$ cat config.mk
export PLATFORM = asap7
export DESIGN_NAME = pll_lock_sequencer
export DESIGN_NICKNAME = d
export VERILOG_FILES = /design/src/rtl/pll_lock_sequencer.sv
export SDC_FILE = /design/constraint.sdc
export NUM_CORES = 1
export LEC_CHECK = 0
export ABC_AREA = 1
export ABC_CLOCK_PERIOD_IN_PS = 440
export BUFFER_PORTS_ARGS = -buffer_cell BUFx4_ASAP7_75t_R
export CORE_ASPECT_RATIO = 1.4
export CORE_MARGIN = 1.5
export CORE_UTILIZATION = 55
export CORNER = WC
export CTS_CLUSTER_DIAMETER = 50
export DETAILED_ROUTE_END_ITERATION = 8
export HOLD_SLACK_MARGIN = 12.0
export PLACE_DENSITY = 0.75
export SLEW_MARGIN = 25
export SYNTH_ARGS = -nofsm -noshare
export SYNTH_HDL_FRONTEND = slang
export SYNTH_SLANG_ARGS = --single-unit
$ cat constraint.sdc
# times in ps, capacitances in fF
create_clock -name clk -period 440 [get_ports clk]
set_clock_uncertainty 10 [all_clocks]
set_input_delay 22 -clock clk [delete_from_list [all_inputs] [get_ports clk]]
set_output_delay 22 -clock clk [all_outputs]
set_load 5 [all_outputs]
$ cat src/rtl/pll_lock_sequencer.sv
// ---------------------------------------------------------------------------
// pll_lock_sequencer
//
// Brings up the pixel-clock PLL from the board oscillator domain. The PLL is
// held in reset for a fixed time and then released. The sequencer waits for
// LOCK, then requires LOCK to stay high for a run of consecutive cycles
// before it raises ready. A lock timeout triggers a retry. When retries are
// exhausted, the sequencer latches a fault. A loss of lock while running
// drops ready and restarts the sequence.
//
// Ports
//   clk         board oscillator clock, the only clock
//   rst_n       synchronous active-low reset
//   en          1 lets the PLL run; 0 forces HOLD (FAULT is unaffected)
//   relock_req  one-cycle pulse that restarts the sequence and clears FAULT
//   pll_lock    raw PLL LOCK; asynchronous, synchronised here through two flops
//   pll_resetb  drives PLL RESETB; 0 holds the PLL in reset
//   ready       PLL locked and stable
//   fault       retries exhausted; sticky until relock_req or reset
//   lock_lost   one-cycle pulse when the synchronised lock falls during RUN
//   retries     failed lock attempts in the current sequence
//   state       debug view: HOLD=0 WAIT_LOCK=1 STABLE=2 RUN=3 FAULT=4
// ---------------------------------------------------------------------------
module pll_lock_sequencer #(
   parameter int HOLD_CYCLES   = 16,
   parameter int LOCK_TIMEOUT  = 1600,
   parameter int STABLE_CYCLES = 256,
   parameter int MAX_RETRIES   = 3,
   parameter int RW            = 2
) (
   input  logic          clk,
   input  logic          rst_n,
   input  logic          en,
   input  logic          relock_req,
   input  logic          pll_lock,
   output logic          pll_resetb,
   output logic          ready,
   output logic          fault,
   output logic          lock_lost,
   output logic [RW-1:0] retries,
   output logic [2:0]    state
);

   // One shared counter serves all three timed phases, so it is sized for
   // the longest of them.
   localparam int CNT_MAX_A = (HOLD_CYCLES > LOCK_TIMEOUT) ? HOLD_CYCLES : LOCK_TIMEOUT;
   localparam int CNT_MAX   = (CNT_MAX_A > STABLE_CYCLES) ? CNT_MAX_A : STABLE_CYCLES;
   localparam int CW        = $clog2(CNT_MAX + 1);

   localparam logic [CW-1:0] HOLD_LAST    = CW'(HOLD_CYCLES - 1);
   localparam logic [CW-1:0] TIMEOUT_LAST = CW'(LOCK_TIMEOUT - 1);
   localparam logic [CW-1:0] STABLE_LAST  = CW'(STABLE_CYCLES - 1);
   localparam logic [RW-1:0] RETRY_LIMIT  = RW'(MAX_RETRIES);

   typedef enum logic [2:0] {
      ST_HOLD      = 3'd0,
      ST_WAIT_LOCK = 3'd1,
      ST_STABLE    = 3'd2,
      ST_RUN       = 3'd3,
      ST_FAULT     = 3'd4
   } state_t;

   // Increment that sticks at the given limit. HOLD uses it so that a long
   // en=0 period leaves the counter parked at its terminal value.
   function automatic logic [CW-1:0] sat_inc(input logic [CW-1:0] v,
                                             input logic [CW-1:0] lim);
      sat_inc = (v >= lim) ? lim : v + 1'b1;
   endfunction

   logic          lock_p0;
   logic          lock_p1;
   logic          lock_s;
   state_t        st_q;
   state_t        st_nxt;
   logic [CW-1:0] cnt;
   logic [CW-1:0] cnt_nxt;
   logic [RW-1:0] ret_nxt;
   logic          lost_nxt;

   assign lock_s = lock_p1;
   assign state  = st_q;

   // ---- stage p0/p1: two-flop synchroniser for the asynchronous LOCK ----

   // ---- next-state decode ----
   always_comb begin
      st_nxt   = st_q;
      cnt_nxt  = cnt;
      ret_nxt  = retries;
      // The lock-loss pulse does not depend on which transition wins the
      // priority below. en=0 or relock_req in the same cycle still report it.
      lost_nxt = (st_q == ST_RUN) && !lock_s;

      if (!en && (st_q != ST_FAULT)) begin
         st_nxt = ST_HOLD;
         // Staying in HOLD is not a re-entry. The counter keeps saturating,
         // so HOLD can be left as soon as en returns.
         cnt_nxt = (st_q == ST_HOLD) ? sat_inc(cnt, HOLD_LAST) : '0;
      end else if (relock_req) begin
         st_nxt  = ST_HOLD;
         cnt_nxt = '0;
         ret_nxt = '0;
      end else begin
         unique case (st_q)
            ST_HOLD: begin
               if (cnt == HOLD_LAST) begin
                  st_nxt  = ST_WAIT_LOCK;
                  cnt_nxt = '0;
               end else begin
                  cnt_nxt = sat_inc(cnt, HOLD_LAST);
               end
            end
            ST_WAIT_LOCK: begin
               if (lock_s) begin
                  st_nxt  = ST_STABLE;
                  cnt_nxt = '0;
               end else if (cnt == TIMEOUT_LAST) begin
                  cnt_nxt = '0;
                  if (retries == RETRY_LIMIT) begin
                     st_nxt = ST_FAULT;
                  end else begin
                     st_nxt  = ST_HOLD;
                     ret_nxt = retries + 1'b1;
                  end
               end else begin
                  cnt_nxt = cnt + 1'b1;
               end
            end
            ST_STABLE: begin
               // A dropout while qualifying is treated as a chatter event.
               // The PLL is not reset and no retry is charged.
               if (!lock_s) begin
                  st_nxt  = ST_WAIT_LOCK;
                  cnt_nxt = '0;
               end else if (cnt == STABLE_LAST) begin
                  st_nxt  = ST_RUN;
                  cnt_nxt = '0;
                  ret_nxt = '0;
               end else begin
                  cnt_nxt = cnt + 1'b1;
               end
            end
            ST_RUN: begin
               if (!lock_s) begin
                  st_nxt  = ST_HOLD;
                  cnt_nxt = '0;
               end
            end
            ST_FAULT: begin
               st_nxt = ST_FAULT;
            end
            default: begin
               st_nxt  = ST_HOLD;
               cnt_nxt = '0;
            end
         endcase
      end
   end

   // ---- state register with outputs decoded from the next state ----
   always_ff @(posedge clk) begin
      if (!rst_n) begin
         lock_p0    <= 1'b0;
         lock_p1    <= 1'b0;
         st_q       <= ST_HOLD;
         cnt        <= '0;
         retries    <= '0;
         lock_lost  <= 1'b0;
         pll_resetb <= 1'b0;
         ready      <= 1'b0;
         fault      <= 1'b0;
      end else begin
         lock_p0    <= pll_lock;
         lock_p1    <= lock_p0;
         st_q       <= st_nxt;
         cnt        <= cnt_nxt;
         retries    <= ret_nxt;
         lock_lost  <= lost_nxt;
         pll_resetb <= (st_nxt == ST_WAIT_LOCK) || (st_nxt == ST_STABLE) ||
                       (st_nxt == ST_RUN);
         ready      <= (st_nxt == ST_RUN);
         fault      <= (st_nxt == ST_FAULT);
      end
   end

endmodule
; ---- Word level (Yosys, flattened, before mapping)
; Cells that the tools add are included.
[op_classes]
n_reduce_logical = 10
n_bitwise = 1
mux = 28
eq_ne = 20
order_cmp = 1
n_addsub = 2
[op_table]
columns = cell, count
row1 = 11-bit two-way mux, 10
row2 = 11-bit one-hot mux with 5 select lines, 1
row3 = 3-bit two-way mux, 9
row4 = "3-bit != test, second input constant", 7
row5 = 3-bit one-hot mux with 5 select lines, 1
row6 = "3-bit by 2-bit equality test with 1-bit output, second input constant", 4
row7 = 2-bit two-way mux, 6
row8 = "11-bit by 1-bit adder with 11-bit output, second input constant", 1
row9 = "11-bit equality test, second input constant", 1
row10 = "11-bit by 4-bit equality test with 1-bit output, second input constant", 1
row11 = "11-bit by 8-bit equality test with 1-bit output, second input constant", 1
row12 = "11-bit by 4-bit >= comparator with 1-bit output, second input constant", 1
row13 = 7-bit AND reduction, 1
row14 = "3-bit by 1-bit equality test with 1-bit output, second input constant", 2
row15 = "3-bit equality test, second input constant", 2
row16 = "4-bit by 3-bit != test with 1-bit output, second input constant", 1
row17 = 2-bit one-hot mux with 2 select lines, 1
row18 = 3-bit zero test, 1
row19 = 3-bit nonzero test, 1
row20 = "2-bit by 1-bit adder with 2-bit output, second input constant", 1
row21 = "2-bit equality test, second input constant", 1
row22 = 1-bit logical AND, 2
row23 = 1-bit zero test, 2
row24 = 1-bit logical OR, 2
row25 = 2 further kinds, 2
[totals]
output_inout_bits = 9
elab_cells = 71
regBits = 22
input_bits = 5

; ---- Longest topological paths before layout
; Gate-level depths: netlist of the first run.
[depth]
word_depth = 10
ltp_mapped = 9

; ---- Least setup slack after synthesis of the first run
; Ideal clock, no wire load.
[synth_path]
path_kind = reg-to-reg
start = register st_q[1] (netlist: state[1])
end = register cnt[6]
stages_incl_launch_ff = 8
t_arrival_ps = 388.4
setup_ps = 29.8
required_time_ps = 400.2
path_buffers = 0
synth_period_minus_slack_ps = 428.2
setup_slack_ps = 11.8
cell_sequence = DFFHQNx1 > INVx2 > AND3x1 > AOI21x1 > NOR2x2 > NOR2x1 > XOR2x2 > NOR3x1
[synth_via]
elab_chain_len = 4
elab_cells_between_ends = 14
classes_between = eq/ne (7) / mux (4) / reduce/logical (3)
[synth_rtl]
columns = element, line
row1 = start: declaration, 73  ; state_t st_q;
row2 = start signal: assignment, 175  ; st_q <= st_nxt;
row3 = "3-bit equality test, or another cell as far along", 104  ; unique case (st_q)
row4 = 11-bit one-hot mux with 5 select lines or 1-bit logical AND (tied branches), "104, 94"
row5 = "11-bit two-way mux, or another cell as far along", 99  ; end else if (relock_req) begin
row6 = 11-bit two-way mux or 2-bit AND reduction (tied branches), n/a
row7 = end signal: assignment, 176  ; cnt <= cnt_nxt;
row8 = end: declaration, 75  ; logic [CW-1:0] cnt;
; Several ways; a longest one is shown, not always the timed one.
; A chain may end at the register's enable or synchronous reset.

; ---- Final worst setup path of the first run
[layout_path]
start = register st_q[2] (netlist: state[2])
end = register cnt[1]
; Same word-level chain as after synthesis.

==> tab_implementation.tex, run 1 <==
\begin{tabular}{lr}
\hline
Metric & Value \\
\hline
\multicolumn{2}{l}{\textbf{Timing}} \\
Tightest Pin Transition & 180 ps \\
Final Slew Violations & 0 \\
Min Clock Period, post-route & 417 ps \\
Setup\_tns & 0 ps \\
Slew margin rel. & 43.7\% \\
Final period utilization & 94.8\% \\
Final worst hold slack & 15.7 ps \\
Final Hold Viols & 0 \\
RSZ-0062 raised after global routing & no \\
Fmax & 2400 MHz \\
Final setup viols & 0 \\
\multicolumn{2}{l}{\textbf{Setup path}} \\
CP most frequent cell & AOI21x1 \\
Max FO, Critical Path & 7 \\
Cell-by-cell listing of the critical path & BUFx3 -> AND3x1 -> AOI21x1 -> NOR2x2 -> BUFx2 -> AO21x1 -> AOI21x1 \\
Delay contributed by the slowest stage of the critical path & 128 ps \\
Launching instance or port of the critical path & state[2] \\
Critical Path Sink & cnt[1] \\
Capturing element type of the critical path & flop \\
Capturing point of the worst reg2reg path & cnt[1] \\
Critical-path top delay cell & DFFHQNx2 \\
Number of cells traversed by the worst register-to-register path & 7 \\
Worst EP arrival & 458 ps \\
Required time of the critical path & 482 ps \\
Startpoint of the worst register-to-register path & state[2] \\
Kind of start point of the critical path & flop \\
Flop2flop setup slack & 23 ps \\
Worst Path Class, Setup & flop to flop \\
\multicolumn{2}{l}{\textbf{Power and ir drop}} \\
Design internal power & 73.4 µW \\
Clock network power share & 40.3\% \\
P\_sw & 22.0 µW \\
Worst vdd ir & 3.45 mV \\
Net switching fraction of the power & 23.0\% \\
Standby leakage power & 0.353 µW \\
Total power after layout & 95.7 µW \\
Combinational Power Share & 12.1\% \\
Power density over the cells & 3520 nW/µm² \\
Sequential Power Share & 47.6\% \\
\multicolumn{2}{l}{\textbf{Placement}} \\
Dpl hpwl & 320 µm \\
Number of buffer cells added on primary ports & 13 \\
Placed inst area & 25.3 µm² \\
Placer Congestion & 0.504 \\
\multicolumn{2}{l}{\textbf{Floorplan}} \\
Y dimension of the die & 10.5 µm \\
Io pins & 14 \\
Effective utilization at floorplan & 57.2\% \\
Die width & 8.38 µm \\
Placeable core region & 39.0 µm² \\
Area of the die & 88.3 µm² \\
Floorplan row count & 27 \\
\multicolumn{2}{l}{\textbf{Yosys}} \\
Biggest area contributors in the synthesized netlist & DFFHQNx1, NOR2x1, NAND2x1 \\
Netlist area before placement & 22.3 µm² \\
Post-synth ARST share & 0\% \\
Post-synthesis cell count & 190 \\
Number of nets produced by synthesis & 195 \\
Top flip-flop cell by instance count after synthesis & DFFHQNx1 \\
Total of warnings raised by yosys & 1 \\
Number of storage elements in the synthesis netlist & 21 \\
Register area share after synthesis & 27.5\% \\
Area share of the leading cell type in the synthesized netlist & 27.5\% \\
Count of unique library cells instantiated by Yosys & 26 \\
Biggest area consumer among synthesized cells & DFFHQNx1 \\
Syn avg cell area & 0.117 µm² \\
\multicolumn{2}{l}{\textbf{Drt}} \\
Via count & 1581 \\
Residual antenna-violating net count after detailed routing & 0 \\
Drt drc & 0 \\
Vias/cell & 5.65 \\
Sum of routed wire length over all layers & 388 µm \\
Per-cell routed wire length & 1.39 µm \\
First-pass iteration count of the detailed router & 2 \\
Starting DRC count in detailed routing & 17 \\
\multicolumn{2}{l}{\textbf{Finish}} \\
Count of inserted antenna diode cells & 0 \\
Area added between synthesis and finish & 22.0\% \\
Area of all placed cells without fillers & 27.2 µm² \\
Fraction of layout cells with a size suffix above 1 & 28.3\% \\
Util after Layout & 69.8\% \\
Net total in the final layout & 232 \\
\multicolumn{2}{l}{\textbf{Clock network}} \\
Clock latency reported for the late side of the worst-skew pair & 74 ps \\
TritonCTS clock tree & done \\
Clock transition at the registers of the reported paths & 65 ps \\
Htree depth & 1 \\
Root buffer selected by CTS & BUFx2 \\
CTS max path bufs & 2 \\
Number of sinks on the clock net & 21 \\
Total CTS buffers & 3 \\
\multicolumn{2}{l}{\textbf{GRT}} \\
First-pass GRT wire length & 661 µm \\
Global-route usage over all layers & 5.69\% \\
Maximum number of pins on one net before global-route repair & 14 \\
Global route total overflow & 0 \\
Number of global-route vias before repair & 1561 \\
\multicolumn{2}{l}{\textbf{Outcome}} \\
Outcome & complete, no violations \\
\multicolumn{2}{l}{\textbf{Worst hold path}} \\
Type of the worst min-delay path & input port to flop \\
\multicolumn{2}{l}{\textbf{Job}} \\
Max-capacitance violation count & 0 \\
\hline
\end{tabular}
==> worst min-delay path by stage <==
| stage | start | to | cells past startpoint |
|---|---|---|---|
| detailed placement | pll_lock | lock_p0 | 2 |
| global route | relock_req | retries[0] | 5 |
| finish | relock_req | retries[0] | 5 |
| global placement | pll_lock | lock_p0 | 2 |
| CTS | rst_n | cnt[9] | 4 |
| floorplan | pll_lock | lock_p0 | 1 |
==> cell usage in the layout, fill, tap and decap left out, types with 2 or more instances in the layout <==
cell,n
INVx1,30
NOR2x1,25
BUFx2,25
NAND2x1,23
DFFHQNx1,20
AOI21x1,17
OAI21x1,13
BUFx4,13
NAND3x1,9
AO21x1,9
NOR3x1,6
AND2x2,5
AND3x1,5
XOR2x2,4
OR3x1,3
INVx2,2
NOR2x2,2
NAND2x2,2
BUFx3,2
==> metal layers <==
layer  track usage (%)  vias up  wire length (µm)  share of wire, %
M1                   -      672                 -                 -
M2                11.2      838               132                34
M3                13.6       58               225                58
M4               0.999       13                21               5.4
M5                1.20        0                 8               2.1
M6                   0        0                 0                 0
M7                   0        -                 0                 0
==> registers in the layout (all words and copies together), names as in the netlist <==
register	count
state	3
cnt	11
pll_resetb	1
lock_lost	1
lock_p0	1
lock_p1	1
retries	2
ready	1
==> stage by stage <==
stage	instances	worst slack [ps]
after floorplan	190	11.8
after global placement	261	16.2
after detailed placement	261	11.1
after CTS	272	2.07
after global routing	280	1.69
final	280	23.1
==> repair_timing <==
item,in CTS,in global routing
endpoints found under the setup margin,0,9
setup buffers,0,7
hold buffers,7,1
hold endpoints to repair,7,1
resized for setup,0,2
==> layout make-up <==
| class | count | area [µm²] |
|---|---|---|
| fill | 231 | 11.8 |
| clock buffer | 4 | 0.656 |
| tap | 54 | 1.57 |
| sequential | 21 | 6.14 |
| inverter | 33 | 1.50 |
| multi-input combinational | 130 | 14.1 |
| timing repair buffer | 38 | 3.25 |
==> power by group through the flow <==
stage	Sequential (µW)	Clock [µW]	Combinational (µW)
3_3_place_gp	47.4	0	9.81
5_1_grt	45.6	39.8	12.3
2_1_floorplan	47.5	0	8.01
4_1_cts	45.6	38.6	10.8
3_5_place_dp	47.5	0	9.92
6_report	45.5	38.6	11.6
==> cell families after synthesis <==
| family | after synthesis | share of synthesized area (%) |
|---|---|---|
| compound gates | 42 | 21.0 |
| buf+inv | 39 | 9.41 |
| simple gates | 83 | 38.6 |
| flops | 21 | 27.5 |
| xor+xnor | 5 | 3.59 |
==> Yosys cell counts, types with 4 or more instances <==
library cell and instances:
OAI21x1 13, AND2x2 5, AO21x1 9, NAND3x1 9, NOR2x1 25, NAND2x1 23
INVx1 30, AOI21x1 17, DFFHQNx1 21, NOR3x1 6, XOR2x2 4, AND3x1 6
==> worst max-delay path, delay by kind of cell (launching register included) <==
family,cells,cell delay [ps]
buf+inv,2,97
flops,1,128
simple gates,2,63
compound gates,3,96
No activity file was read; power rests on OpenSTA's default activity.
==> run 2, diff against run 1 <==
--- a/config.mk
+++ b/config.mk
@@ -8,3 +8,3 @@
 export ABC_AREA = 1
-export ABC_CLOCK_PERIOD_IN_PS = 440
+export ABC_CLOCK_PERIOD_IN_PS = 370
 export BUFFER_PORTS_ARGS = -buffer_cell BUFx4_ASAP7_75t_R
@@ -12,3 +12,3 @@
 export CORE_MARGIN = 1.5
-export CORE_UTILIZATION = 55
+export CORE_UTILIZATION = 54
 export CORNER = WC
@@ -17,3 +17,3 @@
 export HOLD_SLACK_MARGIN = 12.0
-export PLACE_DENSITY = 0.75
+export PLACE_DENSITY = 0.77
 export SLEW_MARGIN = 25
==> constraint.sdc (replaced) <==
# times in ps, capacitances in fF
create_clock -name clk -period 370 [get_ports clk]
set_clock_uncertainty 10 [all_clocks]
set_input_delay 92.5 -clock clk [delete_from_list [all_inputs] [get_ports clk]]
set_output_delay 92.5 -clock clk [all_outputs]
set_load 5 [all_outputs]
==> tab_implementation.tex, run 2 (synthesis gave the netlist of run 1 again) <==
\begin{tabular}{lr}
\hline
Metric & Value \\
\hline
\multicolumn{2}{l}{\textbf{Outcome}} \\
Outcome & finished with violations \\
Violated checks & negative setup slack \\
\multicolumn{2}{l}{\textbf{Finish}} \\
Area of all placed cells without fillers & 30.9 µm² (+14\%) \\
Net total in the final layout & 263 (+13\%) \\
Largest Register & cnt \\
Leading cell types in the layout, fill and taps excluded & BUFx2, INVx1, NAND2x1, NOR2x1, DFFHQNx1 \\
Fraction of layout cells with a size suffix above 1 & 39.7\% (+11 points) \\
Count of inserted antenna diode cells & 0 (unchanged) \\
Most common cell after layout, fill and taps aside & BUFx2 \\
Area added between synthesis and finish & 38.7\% \\
Largest register FFs & 11 (unchanged) \\
Util after Layout & 78.6\% (+8.7 points) \\
Filler-free cell count of the finished design & 311 (+11\%) \\
\multicolumn{2}{l}{\textbf{GRT}} \\
Most crowded layer after global routing & M3 \\
Number of global-route vias before repair & 1807 (+16\%) \\
M4 capacity usage during global routing & 1.22\% (+0.22 points) \\
Maximum number of pins on one net before global-route repair & 14 (unchanged) \\
First-pass GRT wire length & 762 µm (+15\%) \\
Global route total overflow & 0 (unchanged) \\
M2 track utilization from global routing & 11.4\% (+0.26 points) \\
M3 GRT Util & 16.3\% (+2.7 points) \\
Global-route usage over all layers & 6.59\% (+0.90 points) \\
\multicolumn{2}{l}{\textbf{Setup path}} \\
CP most frequent cell & OAI21x1 \\
Kind of start point of the critical path & flop \\
Critical-path top delay cell & DFFHQNx1 \\
Capturing element type of the critical path & flop \\
Launching instance or port of the critical path & state[0] \\
Required time of the critical path & 414 ps (-67 ps) \\
Worst EP arrival & 451 ps (-7 ps) \\
Critical path's top delay family & simple AND/OR/NAND/NOR gates \\
Cell-by-cell listing of the critical path & BUFx3 -> NAND2x2 -> OAI21x1 -> AND2x2 -> OAI21x1 -> NAND2x1 -> OAI21x1 -> BUFx6f -> NOR3x1 \\
Startpoint of the worst register-to-register path & state[0] \\
Buffers and inverters on the worst path & 2 (unchanged) \\
Worst Path Class, Setup & flop to flop \\
Max FO, Critical Path & 6 (-1) \\
Delay contributed by the slowest stage of the critical path & 99 ps (-29 ps) \\
\multicolumn{2}{l}{\textbf{Timing}} \\
Tightest Pin Transition & 110 ps (-69.8 ps) \\
RSZ-0062 raised after global routing & yes \\
Slew margin rel. & 65.6\% (+22 points) \\
Final period utilization & 110\% (+15 points) \\
Final setup viols & 19 (+19) \\
Min Clock Period, post-route & 407 ps (-10.1 ps) \\
Fmax & 2460 MHz (+2.5\%) \\
Worst Setup Slack, final & -36.8 ps (-59.9 ps) \\
Final worst hold slack & 38.2 ps (+22.5 ps) \\
Final Hold Viols & 0 (unchanged) \\
Final Slew Violations & 0 (unchanged) \\
\multicolumn{2}{l}{\textbf{Floorplan}} \\
Area of the die & 89.4 µm² (+1.3\%) \\
Io pins & 14 (unchanged) \\
Die width & 8.43 µm (+0.60\%) \\
Effective utilization at floorplan & 56.7\% (-0.57 points) \\
Placeable core region & 39.4 µm² (+1.0\%) \\
Y dimension of the die & 10.6 µm (+0.66\%) \\
Floorplan row count & 27 (unchanged) \\
\multicolumn{2}{l}{\textbf{Drt}} \\
Vias/cell & 5.68 (+0.57\%) \\
Starting DRC count in detailed routing & 42 (+25) \\
Sum of routed wire length over all layers & 458 µm (+18\%) \\
Via count & 1766 (+12\%) \\
Residual antenna-violating net count after detailed routing & 0 (unchanged) \\
Per-cell routed wire length & 1.47 µm (+6.3\%) \\
First-pass iteration count of the detailed router & 2 (unchanged) \\
Drt drc & 0 (unchanged) \\
\multicolumn{2}{l}{\textbf{Clock network}} \\
Root buffer selected by CTS & BUFx2 \\
TritonCTS clock tree & done \\
Clock transition at the registers of the reported paths & 64 ps (about the same) \\
CTS max path bufs & 2 (unchanged) \\
Clock latency reported for the late side of the worst-skew pair & 75 ps (about the same) \\
Total CTS buffers & 3 (unchanged) \\
Number of hold-repair buffers added at the cts stage & 0 (-7) \\
Number of sinks on the clock net & 21 (unchanged) \\
Htree depth & 1 (unchanged) \\
\multicolumn{2}{l}{\textbf{Placement}} \\
Placer Congestion & 0.519 (+3.0\%) \\
Cell count after placement & 294 (+13\%) \\
Number of buffer cells added on primary ports & 13 (unchanged) \\
Placed inst area & 28.2 µm² (+11\%) \\
Dpl hpwl & 358 µm (+12\%) \\
\multicolumn{2}{l}{\textbf{Power and ir drop}} \\
Sequential Power Share & 47.1\% (-0.5 points) \\
Net switching fraction of the power & 23.3\% (+0.35 points) \\
Design internal power & 87.5 µW (+19\%) \\
Combinational Power Share & 12.5\% (+0.4 points) \\
Total power after layout & 115 µW (+20\%) \\
P\_sw & 26.8 µW (+22\%) \\
Standby leakage power & 0.473 µW (+34\%) \\
Power density over the cells & 3710 nW/µm² (+5.4\%) \\
Worst vdd ir & 3.20 mV (-7.3\%) \\
Clock network power share & 40.4\% (about the same) \\
\multicolumn{2}{l}{\textbf{Job}} \\
Max-capacitance violation count & 0 (unchanged) \\
\multicolumn{2}{l}{\textbf{Worst hold path}} \\
Type of the worst min-delay path & input port to flop \\
Start point of the worst hold path & pll\_lock \\
\hline
\end{tabular}
==> run 2: cell count changes in the layout (fill, tap and decap cells not counted), sizes merged <==
cell  change
BUF      +31
==> run 2: area by class of cell <==
type | count | area, µm²
multi-input cells | 130 | 14.6
well taps | 54 | 1.57
fillers | 193 | 8.43
inverters | 33 | 1.60
repair buffers | 69 | 6.34
flip-flops and latches | 21 | 6.12
clock buffers | 4 | 0.656
==> run 2: path summary, 6_finish.rpt <==
kind                                end  slack [ps]  cells past startpoint
worst min-delay path            lock_p0          38                      2
worst min register to register  lock_p1          62                      1
worst max-delay path             cnt[6]         -37                      9
worst max register to register   cnt[6]         -37                      9
==> run 2: metrics by stage <==
step,setup slack [ps],TNS [ps]
floorplan,-42.1,-443
CTS,-30.9,-482
global route,-48.7,-725
detailed placement,-43.7,-544
global placement,-36.0,-441
finish,-36.8,-507
==> run 2: worst reg2reg max path, stage delays in order (launching register included) <==
cell,delay (ps)
DFFHQNx1,99
BUFx3,37
NAND2x2,17
OAI21x1,37
AND2x2,41
OAI21x1,36
NAND2x1,34
OAI21x1,24
BUFx6f,35
NOR3x1,19
==> run 2: power by group through the flow <==
stage	clock, µW	sequential [µW]	combinational, µW
2_1_floorplan	0	56.5	9.71
3_3_place_gp	0	56.3	12.9
3_5_place_dp	0	56.3	13.2
4_1_cts	46.3	54.0	14.1
5_1_grt	48.4	54.1	14.9
6_report	46.3	54.0	14.3
==> run 2: per-layer routing <==
layer  up-vias  routed length, µm
M1         733                  -
M2         961                150
M3          56                272
M4          16                 21
M5           0                 14
M6           0                  0
M7           -                  0
==> run 2: timing repair <==
item | in CTS | in global routing
setup buffers | 10 | 2
pin swaps | 20 | 7
resized for setup | 25 | 7
gates cloned | 1 | 0
setup endpoints to repair | 23 | 23
